[src/rtl/cmp_sar_search.sv]
// ---------------------------------------------------------------------------
// cmp_sar_search
//
// Successive-approximation search controller for an N-bit magnitude
// comparator. The comparator's A input holds an unknown value. This block
// recovers that value by driving trial operands on cmp_b, one bit at a time,
// starting from the MSB, and reading back the lt/gt/eq flags.
//
// Each trial keeps the bits already resolved and sets the bit under test.
//   gt : A is above the trial, so the bit under test stays set.
//   lt : A is below the trial, so the bit under test is cleared.
//   eq : the trial equals A, so the search ends early with a hit.
// Flags that are not one-hot abort the search and raise err.
//
// Parameters
//   N      : operand width; must match the comparator (N >= 1)
//   SETTLE : extra wait cycles between driving cmp_b and sampling the flags
//
// Ports
//   clk     in   single clock, rising edge
//   rst_n   in   asynchronous active-low reset
//   start   in   begin a search (only looked at while idle)
//   cmp_b   out  registered trial operand to comparator B input
//   cmp_lt  in   comparator flag A < B
//   cmp_gt  in   comparator flag A > B
//   cmp_eq  in   comparator flag A == B
//   busy    out  high while a search is in progress
//   done    out  one-cycle completion pulse
//   result  out  searched value, held until the next accepted start
//   found   out  eq was seen during the search (valid with done, then held)
//   err     out  flags were not one-hot at a sample (valid with done, then held)
// ---------------------------------------------------------------------------
module cmp_sar_search #(
    parameter int N      = 4,
    parameter int SETTLE = 1
) (
    input  logic         clk,
    input  logic         rst_n,
    input  logic         start,
    output logic [N-1:0] cmp_b,
    input  logic         cmp_lt,
    input  logic         cmp_gt,
    input  logic         cmp_eq,
    output logic         busy,
    output logic         done,
    output logic [N-1:0] result,
    output logic         found,
    output logic         err
);

    // Counter and bit-index widths never drop to zero, even for SETTLE=0 or N=1.
    localparam int CW = (SETTLE < 1) ? 1 : $clog2(SETTLE + 1);
    localparam int KW = (N < 2) ? 1 : $clog2(N);

    localparam logic [CW-1:0] SETTLE_LOAD = CW'(SETTLE);
    localparam logic [KW-1:0] K_TOP       = KW'(N - 1);
    localparam logic [N-1:0]  ONE         = N'(1);
    localparam logic [N-1:0]  FIRST_TRIAL = ONE << (N - 1);

    localparam logic [1:0] ST_IDLE   = 2'd0;
    localparam logic [1:0] ST_WAIT   = 2'd1;
    localparam logic [1:0] ST_SAMPLE = 2'd2;

    // With no settle time, a freshly driven trial is sampled on the very next edge.
    localparam logic [1:0] ST_AFTER_LOAD = (SETTLE > 0) ? ST_WAIT : ST_SAMPLE;

    logic [1:0]    state;
    logic [CW-1:0] cnt;
    logic [KW-1:0] k;

    logic          flags_ok;
    logic [N-1:0]  kept;
    logic [N-1:0]  next_trial;

    // Decode the comparator response for the current trial.
    // The partial result only absorbs the trial when A is above it. The next
    // trial sets the next-lower bit on top of that updated partial result.
    // next_trial is only used while k > 0, so the k-1 wrap at k == 0 is harmless.
    always_comb begin
        flags_ok   = $onehot({cmp_lt, cmp_gt, cmp_eq});
        kept       = cmp_gt ? cmp_b : result;
        next_trial = kept | (ONE << (k - KW'(1)));
    end

    // Search sequencer.
    // IDLE accepts a start and launches the MSB trial.
    // WAIT lets the comparator settle for SETTLE cycles.
    // SAMPLE resolves one bit and either finishes or launches the next trial.
    // done defaults low so that it only ever lasts a single cycle.
    always_ff @(posedge clk or negedge rst_n) begin
        if (!rst_n) begin
            state  <= ST_IDLE;
            cnt    <= '0;
            k      <= '0;
            cmp_b  <= '0;
            result <= '0;
            busy   <= 1'b0;
            done   <= 1'b0;
            found  <= 1'b0;
            err    <= 1'b0;
        end else begin
            done <= 1'b0;
            case (state)
                ST_IDLE: begin
                    if (start) begin
                        result <= '0;
                        found  <= 1'b0;
                        err    <= 1'b0;
                        k      <= K_TOP;
                        cmp_b  <= FIRST_TRIAL;
                        busy   <= 1'b1;
                        cnt    <= SETTLE_LOAD;
                        state  <= ST_AFTER_LOAD;
                    end
                end

                ST_WAIT: begin
                    // Move on at the edge where the count reaches zero.
                    if (cnt <= CW'(1)) begin
                        cnt   <= '0;
                        state <= ST_SAMPLE;
                    end else begin
                        cnt <= cnt - CW'(1);
                    end
                end

                ST_SAMPLE: begin
                    if (!flags_ok) begin
                        // A broken comparator response leaves the partial result as is.
                        err   <= 1'b1;
                        done  <= 1'b1;
                        busy  <= 1'b0;
                        state <= ST_IDLE;
                    end else if (cmp_eq) begin
                        result <= cmp_b;
                        found  <= 1'b1;
                        done   <= 1'b1;
                        busy   <= 1'b0;
                        state  <= ST_IDLE;
                    end else begin
                        result <= kept;
                        if (k == '0) begin
                            done  <= 1'b1;
                            busy  <= 1'b0;
                            state <= ST_IDLE;
                        end else begin
                            k     <= k - KW'(1);
                            cmp_b <= next_trial;
                            cnt   <= SETTLE_LOAD;
                            state <= ST_AFTER_LOAD;
                        end
                    end
                end

                default: begin
                    state <= ST_IDLE;
                    busy  <= 1'b0;
                end
            endcase
        end
    end

endmodule

[config.mk]
export PLATFORM = asap7
export DESIGN_NAME = cmp_sar_search
export DESIGN_NICKNAME = d
export VERILOG_FILES = /design/src/rtl/cmp_sar_search.sv
export SDC_FILE = /design/constraint.sdc
export NUM_CORES = 1
export LEC_CHECK = 0
export BUFFER_PORTS_ARGS = -buffer_cell BUFx2_ASAP7_75t_R
export CORE_ASPECT_RATIO = 0.8
export CORE_MARGIN = 3
export CORE_UTILIZATION = 40
export CORNER = TC
export DETAILED_ROUTE_END_ITERATION = 8
export SLEW_MARGIN = 30
export SYNTH_ARGS = -nofsm -noshare
export SYNTH_HDL_FRONTEND = slang
export SYNTH_SLANG_ARGS = --single-unit
[constraint.sdc]
# times in ps, capacitances in fF
create_clock -name clk -period 220 [get_ports clk]
set_clock_uncertainty 10 [all_clocks]
set_input_delay 22 -clock clk [delete_from_list [all_inputs] [get_ports clk]]
set_output_delay 22 -clock clk [all_outputs]
set_load 2 [all_outputs]
==> results.md, run 1 <==
* Failing checks: negative hold slack
* Kind of critical path: register to register
* Largest net degree at the start of global routing at 17
* Drt drc at 0
* Final-report setup violation count at 0
* Crit Path Max Fanout at 5
* Pre-antenna DRT Iters at 2
* Ys Warns at 1
* Syn Inst Count at 86
* CTS Buffer Depth at 2
* WL/cell at 1.663 um
* Die ar. at 135.3 um2
* Post-route clock period utilization at 0.9813
* Nets at 142
* Cell Pwr Density at 21230 nW/um2
* Row count at 17
* Dpl hpwl at 223.9 um
* Final GP Congestion at 0.4872
* Die width at 12.28 um
* Unrepaired setup endpoints after global routing: no
* Initial DRC count at 13
* Hold_ws at -0.2770 ps
* Worst-Margin Slew at 72.61 ps
* Status: finished with violations
* Worst setup margin at 4.120 ps
* Core box area at 28.50 um2
* Syn avg cell area at 0.1467 um2
* Num CTS Buffers at 3
* HP Class: input port to asynchronous set/reset pin
* Worst R2R End: cmp_b[2]
* Dpl ws at 5.302 ps
* Reg clk slew, reported paths at 30 ps
* Number of global-route vias before repair at 825
* Sequential fraction of the synthesis area at 0.4809
* Vias/cell at 5.485
* Post-Synthesis Cell Area at 12.61 um2
* IO Pins at 18
* All-Layer GR Usage at 0.02580
* Syn-to-layout area delta at 35.26%
* MaxCap Viol Count at 0
* H-Tree Depth at 1
* DR vias at 927
* Reg2reg path depth at 5
* Critical Path End Type: register
* Main synth FF type: DFFASRHQNx1
* Tmin final at 215.9 ps
* N_diodes at 0
* CTS root buf: BUFx2
* # port buffers at 17
* Worst vdd ir at 4.473 mV
* Initial core utilization at 0.4425
* Max Freq at 4632 MHz
* First-pass GRT wire length at 438 um
* Share of cells above drive strength 1 at 0.4222
* Worst reg2reg startpoint: state[0]
* Reg2reg setup slack at 4 ps
* Die Ht at 11.02 um
* CTS tree: done
* Final Max Tran Viols at 0
* Cell variety after synth at 27
* Critical Path RT at 235 ps
* Antenna Nets Post-Route at 0
* Final hold vios at 1
* Post-Route WL at 281 um
* Filler cell count at 171
* Worst Setup Start Kind: register
* Slew margin rel. at 0.7731
* Clk sinks at 16
* GR Overflow Total at 0
* Synth async-reset ratio at 1.000
* Seq cells post-synth at 16
* Crit path DAT at 231 ps
* Final core occ at 0.5985
* Pleak at 0.01289 uW
* Multi-input gate area at 5.249 um2
* Register area at 6.065 um2
* Clock Latency Late Sink at 45 ps
## cells by family (layout without fill, tap and decap cells)
kind of cell / Yosys count / in the layout / synth area share
simple gates: 18 / 18 / 0.1329
flops: 16 / 16 / 0.4809
xor+xnor: 3 / 3 / 0.04046
other cells: 1 / 16 / 0.003468
compound gates: 25 / 25 / 0.2312
buf+inv: 23 / 57 / 0.1110
## power breakdown
part | internal [uW] | switching [uW] | leakage, uW
Clock | 29.2 | 27.9 | 0.000443
Combinational | 92.7 | 88.4 | 0.00985
Sequential | 106 | 18.3 | 0.00260
Total | 227 | 135 | 0.0129
## Yosys cell counts (2+ instances only)
cell type     n  area, um2
INVx1        19     0.8311
DFFASRHQNx1  16      6.065
OA21x2        7     0.7144
OAI22x1       7      1.021
AO21x1        5     0.4374
NAND2x1       5     0.4374
AND2x2        4     0.3499
AND3x1        2     0.1750
AO32x1        2     0.2333
OR2x2         2     0.1750
## worst max path at each step
stage              from   endpoint  slack (ps)  cells after the start
6_report       state[0]   cmp_b[2]           4                      5
5_1_grt        state[0]  result[0]         0.1                      4
4_1_cts        state[0]  result[2]           1                      4
3_5_place_dp   state[1]   cmp_b[2]           5                      5
3_3_place_gp   state[0]  result[3]           7                      4
2_1_floorplan      k[0]       k[1]         -11                      5
## timing repair
item / in CTS / in global routing
hold buffers: 2 / 0
gates resized for setup: 0 / 4
endpoints found under the setup margin: 0 / 7
setup buffers: 0 / 4
hold endpoints to repair: 16 / 0
## critical path: stages, from the launching register on
cell and delay [ps]:
DFFASRHQNx1 75, BUFx3 28, AND3x1 21, OR2x6 31, BUFx6f 19, OAI22x1 12
## cells in the final DEF (no fill, tap or decap), types with 2 or more instances in the layout
master and instances:
BUFx6f 2, AND3x1 2, OA21x2 7, BUFx3 13
BUFx2 22, TIEHIx1 16, OAI22x1 7, DFFASRHQNx1 16
AO21x1 5, NAND2x1 4, INVx1 18, AO32x1 2
AND2x2 4
## final cells by class
type / count / area share
repair buffers: 34 / 0.1650
flip-flops and latches: 16 / 0.3556
clock buffers: 4 / 0.02308
multi-input cells: 46 / 0.3077
tie cells: 16 / 0.04103
inverters: 19 / 0.04957
well taps: 34 / 0.05812
## state kept, by name, indices dropped and copies added (netlist names)
| name | flops |
|---|---|
| k | 2 |
| cmp_b | 4 |
| found | 1 |
| busy | 1 |
| state | 2 |
| done | 1 |
| err | 1 |
| result | 4 |
## per-stage QoR
stage,instances,instance area (um2),total power [uW],TNS [ps]
floorplan,101,13.28,241.7,-23.12
global placement,159,15.97,290.1,0
detailed placement,159,15.97,291.8,0
CTS,165,16.50,348.3,0
global route,169,17.06,377.3,0
finish,169,17.06,362.1,0
## layer usage
| layer | vias up | track usage | wire length (um) |
|---|---|---|---|
| M1 | 363 | - | - |
| M2 | 501 | 0.05833 | 111 |
| M3 | 48 | 0.04152 | 123 |
| M4 | 15 | 0.01758 | 31 |
| M5 | 0 | 0.01012 | 15 |
| M6 | 0 | 0 | 0 |
| M7 | - | 0 | 0 |
(Power assumes the default switching activity.)
==> run 2: changes to the inputs <==
Settings changed: CORE_UTILIZATION 40 to 45, PLACE_DENSITY from default to 0.71.
==> run 2 against run 1 <==
  * The run now ends clean
  * First-iteration DRC count grew to 3.0 times the previous value
  * Core utilization grew 4.7 points
  * Sequential share of layout area increased by 1.4 points
  * Worst hold slack improved by 4.9 ps
  * Register-to-register slack gained 4 ps
  * Clock power down 31%
  * Final cell count is 3.6% lower
  * Cell area down 3.8%
  * Setup slack better by 4.4 ps
  * Critical path type unchanged
==> results.md, run 2 (synthesis gave the netlist of run 1 again) <==
* Crit Path Max Fanout at 5 (unchanged)
* CTS tree: done (unchanged)
* Hold_ws at 4.590 ps (was -0.2770 ps)
* All-Layer GR Usage at 0.02485 (was 0.02580)
* DRT M2 WL at 105 um (was 111 um)
* Post-Route WL at 253 um (was 281 um)
* GR Overflow Total at 0 (unchanged)
* CP cell instances: INVx2 > AND4x2 > OR2x2 > OA211x2 (was BUFx3 > AND3x1 > OR2x6 > BUFx6f > OAI22x1)
* Nets at 139 (was 142)
* Reg clk slew, reported paths at 27 ps (was 30 ps)
* Crit path DAT at 231 ps (about the same)
* Kind of critical path: register to register (unchanged)
* Delay-heaviest family, CP: flip-flops (unchanged)
* Drt drc at 0 (unchanged)
* Pleak at 0.01199 uW (was 0.01289 uW)
* Initial DRC count at 39 (was 13)
* Worst Setup Start Kind: register (unchanged)
* Final GP Congestion at 0.4748 (was 0.4872)
* Unrepaired setup endpoints after global routing: no (unchanged)
* Commonest non-fill, non-tap cell in the layout: BUFx2 (unchanged)
* Worst vdd ir at 10.33 mV (was 4.473 mV)
* Syn-to-layout area delta at 30.05% (was 35.26%)
* Dpl hpwl at 213.9 um (was 223.9 um)
* Crit-path max cell delay at 79 ps (was 75 ps)
* N_diodes at 0 (unchanged)
* M3 routed WL at 103 um (was 123 um)
* Tmin final at 211.5 ps (was 215.9 ps)
* Max Freq at 4728 MHz (was 4632 MHz)
* Status: complete, no violations (was finished with violations)
* Share of cells above drive strength 1 at 0.3969 (was 0.4222)
* M4 Wirelength at 29 um (was 31 um)
* Most frequent cells in the layout: 23 x BUFx2, 18 x INVx1, 16 x DFFASRHQNx1, 16 x TIEHIx1, 9 x BUFx3 (was 22 x BUFx2, 18 x INVx1, 16 x DFFASRHQNx1, 16 x TIEHIx1, 13 x BUFx3)
* H-Tree Depth at 1 (unchanged)
* Initial core utilization at 0.4960 (was 0.4425)
* Final Max Tran Viols at 0 (unchanged)
* Final-report setup violation count at 0 (unchanged)
* Final core occ at 0.6451 (was 0.5985)
* Die ar. at 127.9 um2 (was 135.3 um2)
* Critical Path End Type: register (unchanged)
* Slew margin rel. at 0.7765 (was 0.7731)
* Antenna Nets Post-Route at 0 (unchanged)
* IO Pins at 18 (unchanged)
* Clk sinks at 16 (unchanged)
* Row count at 16 (was 17)
* MaxCap Viol Count at 0 (unchanged)
* WL/cell at 1.552 um (was 1.663 um)
* Final hold vios at 0 (was 1)
* Reg2reg setup slack at 8 ps (was 4 ps)
* Clock Latency Late Sink at 43 ps (was 45 ps)
* Buf+Inv Stages, Crit Path at 1 (was 2)
* TNS Setup at 0 ps (unchanged)
* Vias/cell at 5.577 (was 5.485)
* Pre-antenna DRT Iters at 2 (unchanged)
* Final Power at 331.9 uW (was 362.1 uW)
* Number of global-route vias before repair at 809 (was 825)
* Cell Pwr Density at 20240 nW/um2 (was 21230 nW/um2)
* Top Registers: cmp_b x4, result x4 (unchanged)
* CTS root buf: BUFx2 (unchanged)
* Core box area at 25.43 um2 (was 28.50 um2)
* Die width at 11.92 um (was 12.28 um)
* Num CTS Buffers at 3 (unchanged)
* Die Ht at 10.73 um (was 11.02 um)
* # port buffers at 17 (unchanged)
* DR vias at 909 (was 927)
* CTS Buffer Depth at 2 (unchanged)
* Critical Path RT at 239 ps (was 235 ps)
* Crit-path slowest cell: DFFASRHQNx1 (unchanged)
* HP Class: input port to register (was input port to asynchronous set/reset pin)
* Dpl ws at 2.985 ps (was 5.302 ps)
* Post-route clock period utilization at 0.9614 (was 0.9813)
* First-pass GRT wire length at 399 um (was 438 um)
* Worst-Margin Slew at 71.52 ps (was 72.61 ps)
* Largest net degree at the start of global routing at 17 (unchanged)
* Worst setup margin at 8.493 ps (was 4.120 ps)
[run 2: final cells by class]
type	instances	area, um2
fillers	139	9.025
flip-flops and latches	16	6.065
multi-input cells	46	5.103
repair buffers	31	2.537
well taps	32	0.9331
inverters	19	0.8456
tie cells	16	0.6998
clock buffers	3	0.2187
[run 2: worst register-to-register path, stage delays in order (launching register included)]
cell and delay (ps):
DFFASRHQNx1 79, INVx2 16, AND4x2 38, OR2x2 27, OA211x2 29
[run 2: what timing repair did]
action | in CTS | in global routing
setup buffers | 0 | 1
resized for setup | 0 | 0
setup endpoints to repair | 0 | 5
endpoints found under the hold margin | 16 | 3
hold buffers | 2 | 1
[run 2: path summary, 6_finish.rpt]
check | start | end | cells past startpoint
worst min-delay path | start | busy | 3
worst max register to register | state[1] | k[1] | 4
worst min register to register | result[1] | result[1] | 1
worst max-delay path | state[1] | k[1] | 4
max in group asynchronous | rst_n | cmp_b[3] | 4
min in group asynchronous | rst_n | result[3] | 4
[run 2: power breakdown]
group / internal, uW / total [uW] / leakage [uW] / switching (uW)
sequential: 106 / 123 / 0.00260 / 17.0
combinational: 84.2 / 170 / 0.00919 / 85.5
clock: 14.2 / 39.6 / 0.000205 / 25.4
[run 2: per-layer routing]
layer,global-route usage,share of wire
M7,0,0
M6,0,0
M5,0.01007,0.059
M4,0.02001,0.11
M3,0.03904,0.41
M2,0.05435,0.42
[run 2: metrics by stage]
step           instance area [um2]  instances
2_1_floorplan                13.28        101
3_3_place_gp                 15.82        156
3_5_place_dp                 15.82        156
4_1_cts                      16.18        161
5_1_grt                      16.40        163
6_report                     16.40        163
==> run 3: changes to the inputs <==
Settings changed: SETUP_SLACK_MARGIN from default to 50.0.
==> run 3 against run 2 <==
  * Clock-buffer cell count did not move
  * Flip-flop and latch count did not move
  * Final cell count rose by 9.2%
  * Critical path depth did not move
  * Clock power rose by 1%
  * Setup slack improved by 2.8 ps
  * Combinational power rose by 33%
  * Maximum frequency rose by 1.3%
  * Core utilization rose by 8.3 points
  * Register-to-register slack improved by 3 ps
  * Cell area rose by 13%
  * Non-clock buffer count rose by 15
==> results.md, run 3 (synthesis gave the netlist of run 1 again) <==
* Num CTS Buffers at 3 (unchanged)
* DRT M2 WL at 105 um (unchanged)
* Crit Path Max Fanout at 5 (unchanged)
* Row count at 16 (unchanged)
* CTS Buffer Depth at 2 (unchanged)
* Multi-input gate area at 5.351 um2 (was 5.103 um2)
* Filler cell count at 144 (was 139)
* Largest net degree at the start of global routing at 17 (unchanged)
* GR Overflow Total at 0 (unchanged)
* Slew margin rel. at 0.7838 (was 0.7765)
* Reg2reg setup slack at 11 ps (was 8 ps)
* Placed cells at 157 (was 156)
* Worst vdd ir at 11.08 mV (was 10.33 mV)
* Top Registers: cmp_b x4, result x4 (unchanged)
* Share of cells above drive strength 1 at 0.5137 (was 0.3969)
* Critical Path RT at 247 ps (was 239 ps)
* Dpl ws at 4.481 ps (was 2.985 ps)
* Most frequent cells in the layout: 32 x BUFx3, 16 x DFFASRHQNx1, 16 x TIEHIx1 (was 23 x BUFx2, 18 x INVx1, 16 x DFFASRHQNx1, 16 x TIEHIx1, 9 x BUFx3)
* MaxCap Viol Count at 0 (unchanged)
* IO Pins at 18 (unchanged)
* CTS tree: done (unchanged)
* Nets at 154 (was 139)
* Worst setup margin at 11.29 ps (was 8.493 ps)
* Status: complete, no violations (unchanged)
* Max Freq at 4791 MHz (was 4728 MHz)
* WL/cell at 1.607 um (was 1.552 um)
* Final GP Congestion at 0.4687 (was 0.4748)
* Placed inst area at 15.98 um2 (was 15.82 um2)
* Cell Pwr Density at 21010 nW/um2 (was 20240 nW/um2)
* Critical Path End Type: register (unchanged)
* Antenna Nets Post-Route at 0 (unchanged)
* Unrepaired setup endpoints after global routing: yes (was no)
* N_diodes at 0 (unchanged)
* Reg clk slew, reported paths at 28 ps (was 27 ps)
* Worst-Margin Slew at 69.17 ps (was 71.52 ps)
* All-Layer GR Usage at 0.02825 (was 0.02485)
* Die width at 11.92 um (unchanged)
* Number of global-route vias before repair at 916 (was 809)
* Reg2reg path depth at 4 (unchanged)
* Hold_ws at 1.479 ps (was 4.590 ps)
* Syn-to-layout area delta at 46.82% (was 30.05%)
* Crit-path max cell delay at 76 ps (was 79 ps)
* Final hold vios at 0 (unchanged)
* Worst Setup Start Kind: register (unchanged)
* H-Tree Depth at 1 (unchanged)
* HP Class: input port to asynchronous set/reset pin (was input port to register)
* Kind of critical path: register to register (unchanged)
* Initial core utilization at 0.4960 (unchanged)
* Die Ht at 10.73 um (unchanged)
* Clock Latency Late Sink at 44 ps (was 43 ps)
* CP cell instances: INVx2 > OR4x2 > NAND2x2 > OAI22x1 (was INVx2 > AND4x2 > OR2x2 > OA211x2)
* Core box area at 25.43 um2 (unchanged)
* Pleak at 0.01636 uW (was 0.01199 uW)
* Post-route clock period utilization at 0.9487 (was 0.9614)
* Worst reg2reg startpoint: state[0] (was state[1])
* Commonest non-fill, non-tap cell in the layout: BUFx3 (was BUFx2)
* Post-Layout Cell Count at 178 (was 163)
* Crit-path slowest cell: DFFASRHQNx1 (unchanged)
* Tmin final at 208.7 ps (was 211.5 ps)
* Final Cell Area at 18.52 um2 (was 16.40 um2)
* CTS root buf: BUFx2 (unchanged)
* Clk sinks at 16 (unchanged)
* # port buffers at 17 (unchanged)
* Delay-heaviest family, CP: simple AND/OR/NAND/NOR gates (was flip-flops)
* Post-Route WL at 286 um (was 253 um)
* Buf+Inv Stages, Crit Path at 1 (unchanged)
* Vias/cell at 5.629 (was 5.577)
* Die ar. at 127.9 um2 (unchanged)
* Drt drc at 0 (unchanged)
* Crit path DAT at 236 ps (was 231 ps)
* Dpl hpwl at 218.7 um (was 213.9 um)
* M3 routed WL at 122 um (was 103 um)
* TNS Setup at 0 ps (unchanged)
* Worst R2R End: result[2] (was k[1])
* First-pass GRT wire length at 447 um (was 399 um)
* DR vias at 1002 (was 909)
* Register area at 6.065 um2 (unchanged)
* M4 Wirelength at 40 um (was 29 um)
* Initial DRC count at 18 (was 39)
* Pre-antenna DRT Iters at 2 (unchanged)
* Final Max Tran Viols at 0 (unchanged)
* Final-report setup violation count at 0 (unchanged)
## run 3: area by class of cell
cell class,instances,share of cell area
sequential,16,0.3276
multi-input combinational,46,0.2890
timing repair buffer,46,0.2339
tap,32,0.05039
inverter,19,0.04961
tie,16,0.03780
clock buffer,3,0.01181
## run 3: metal layers
metal,vias up,track usage,part of all wire
M1,388,-,-
M7,-,0,0
M5,0,0.01397,0.063
M6,0,0,0
M4,18,0.02128,0.14
M2,530,0.05735,0.37
M3,66,0.04753,0.43
## run 3: worst register-to-register path, delay by kind of cell, from the launching register on
| kind | cells | stage delay (ps) |
|---|---|---|
| simple gates | 2 | 86 |
| compound gates | 1 | 15 |
| buf+inv | 1 | 14 |
| flops | 1 | 76 |
## run 3: metrics by stage
step | util | power (uW)
floorplan | - | 245.8
global placement | 0.6284 | 296.3
detailed placement | 0.6284 | 297.3
CTS | 0.6984 | 369.9
global route | 0.7282 | 405.0
finish | 0.7282 | 389.0
## run 3: worst max path at each step
| stage | startpoint | endpoint | slack (ps) | depth (start not counted) |
|---|---|---|---|---|
| after global routing | k[1] | k[1] | 6 | 4 |
| after detailed placement | state[0] | result[3] | 4 | 4 |
| after floorplan | k[1] | k[1] | -11 | 5 |
| after CTS | k[1] | k[1] | 11 | 4 |
| final | state[0] | result[2] | 11 | 4 |
| after global placement | state[0] | result[0] | 9 | 4 |
## run 3: where the power goes
part	internal, uW	switching [uW]	total, uW
combinational	126	99.8	226
clock	14.2	25.8	40.0
sequential	106	17.5	123
## run 3: repair_timing
item	in CTS	in global routing
resized for setup	19	5
setup endpoints to repair	25	27
pin swaps	7	5
hold endpoints to repair	16	0
setup buffers	11	5
hold buffers	2	0
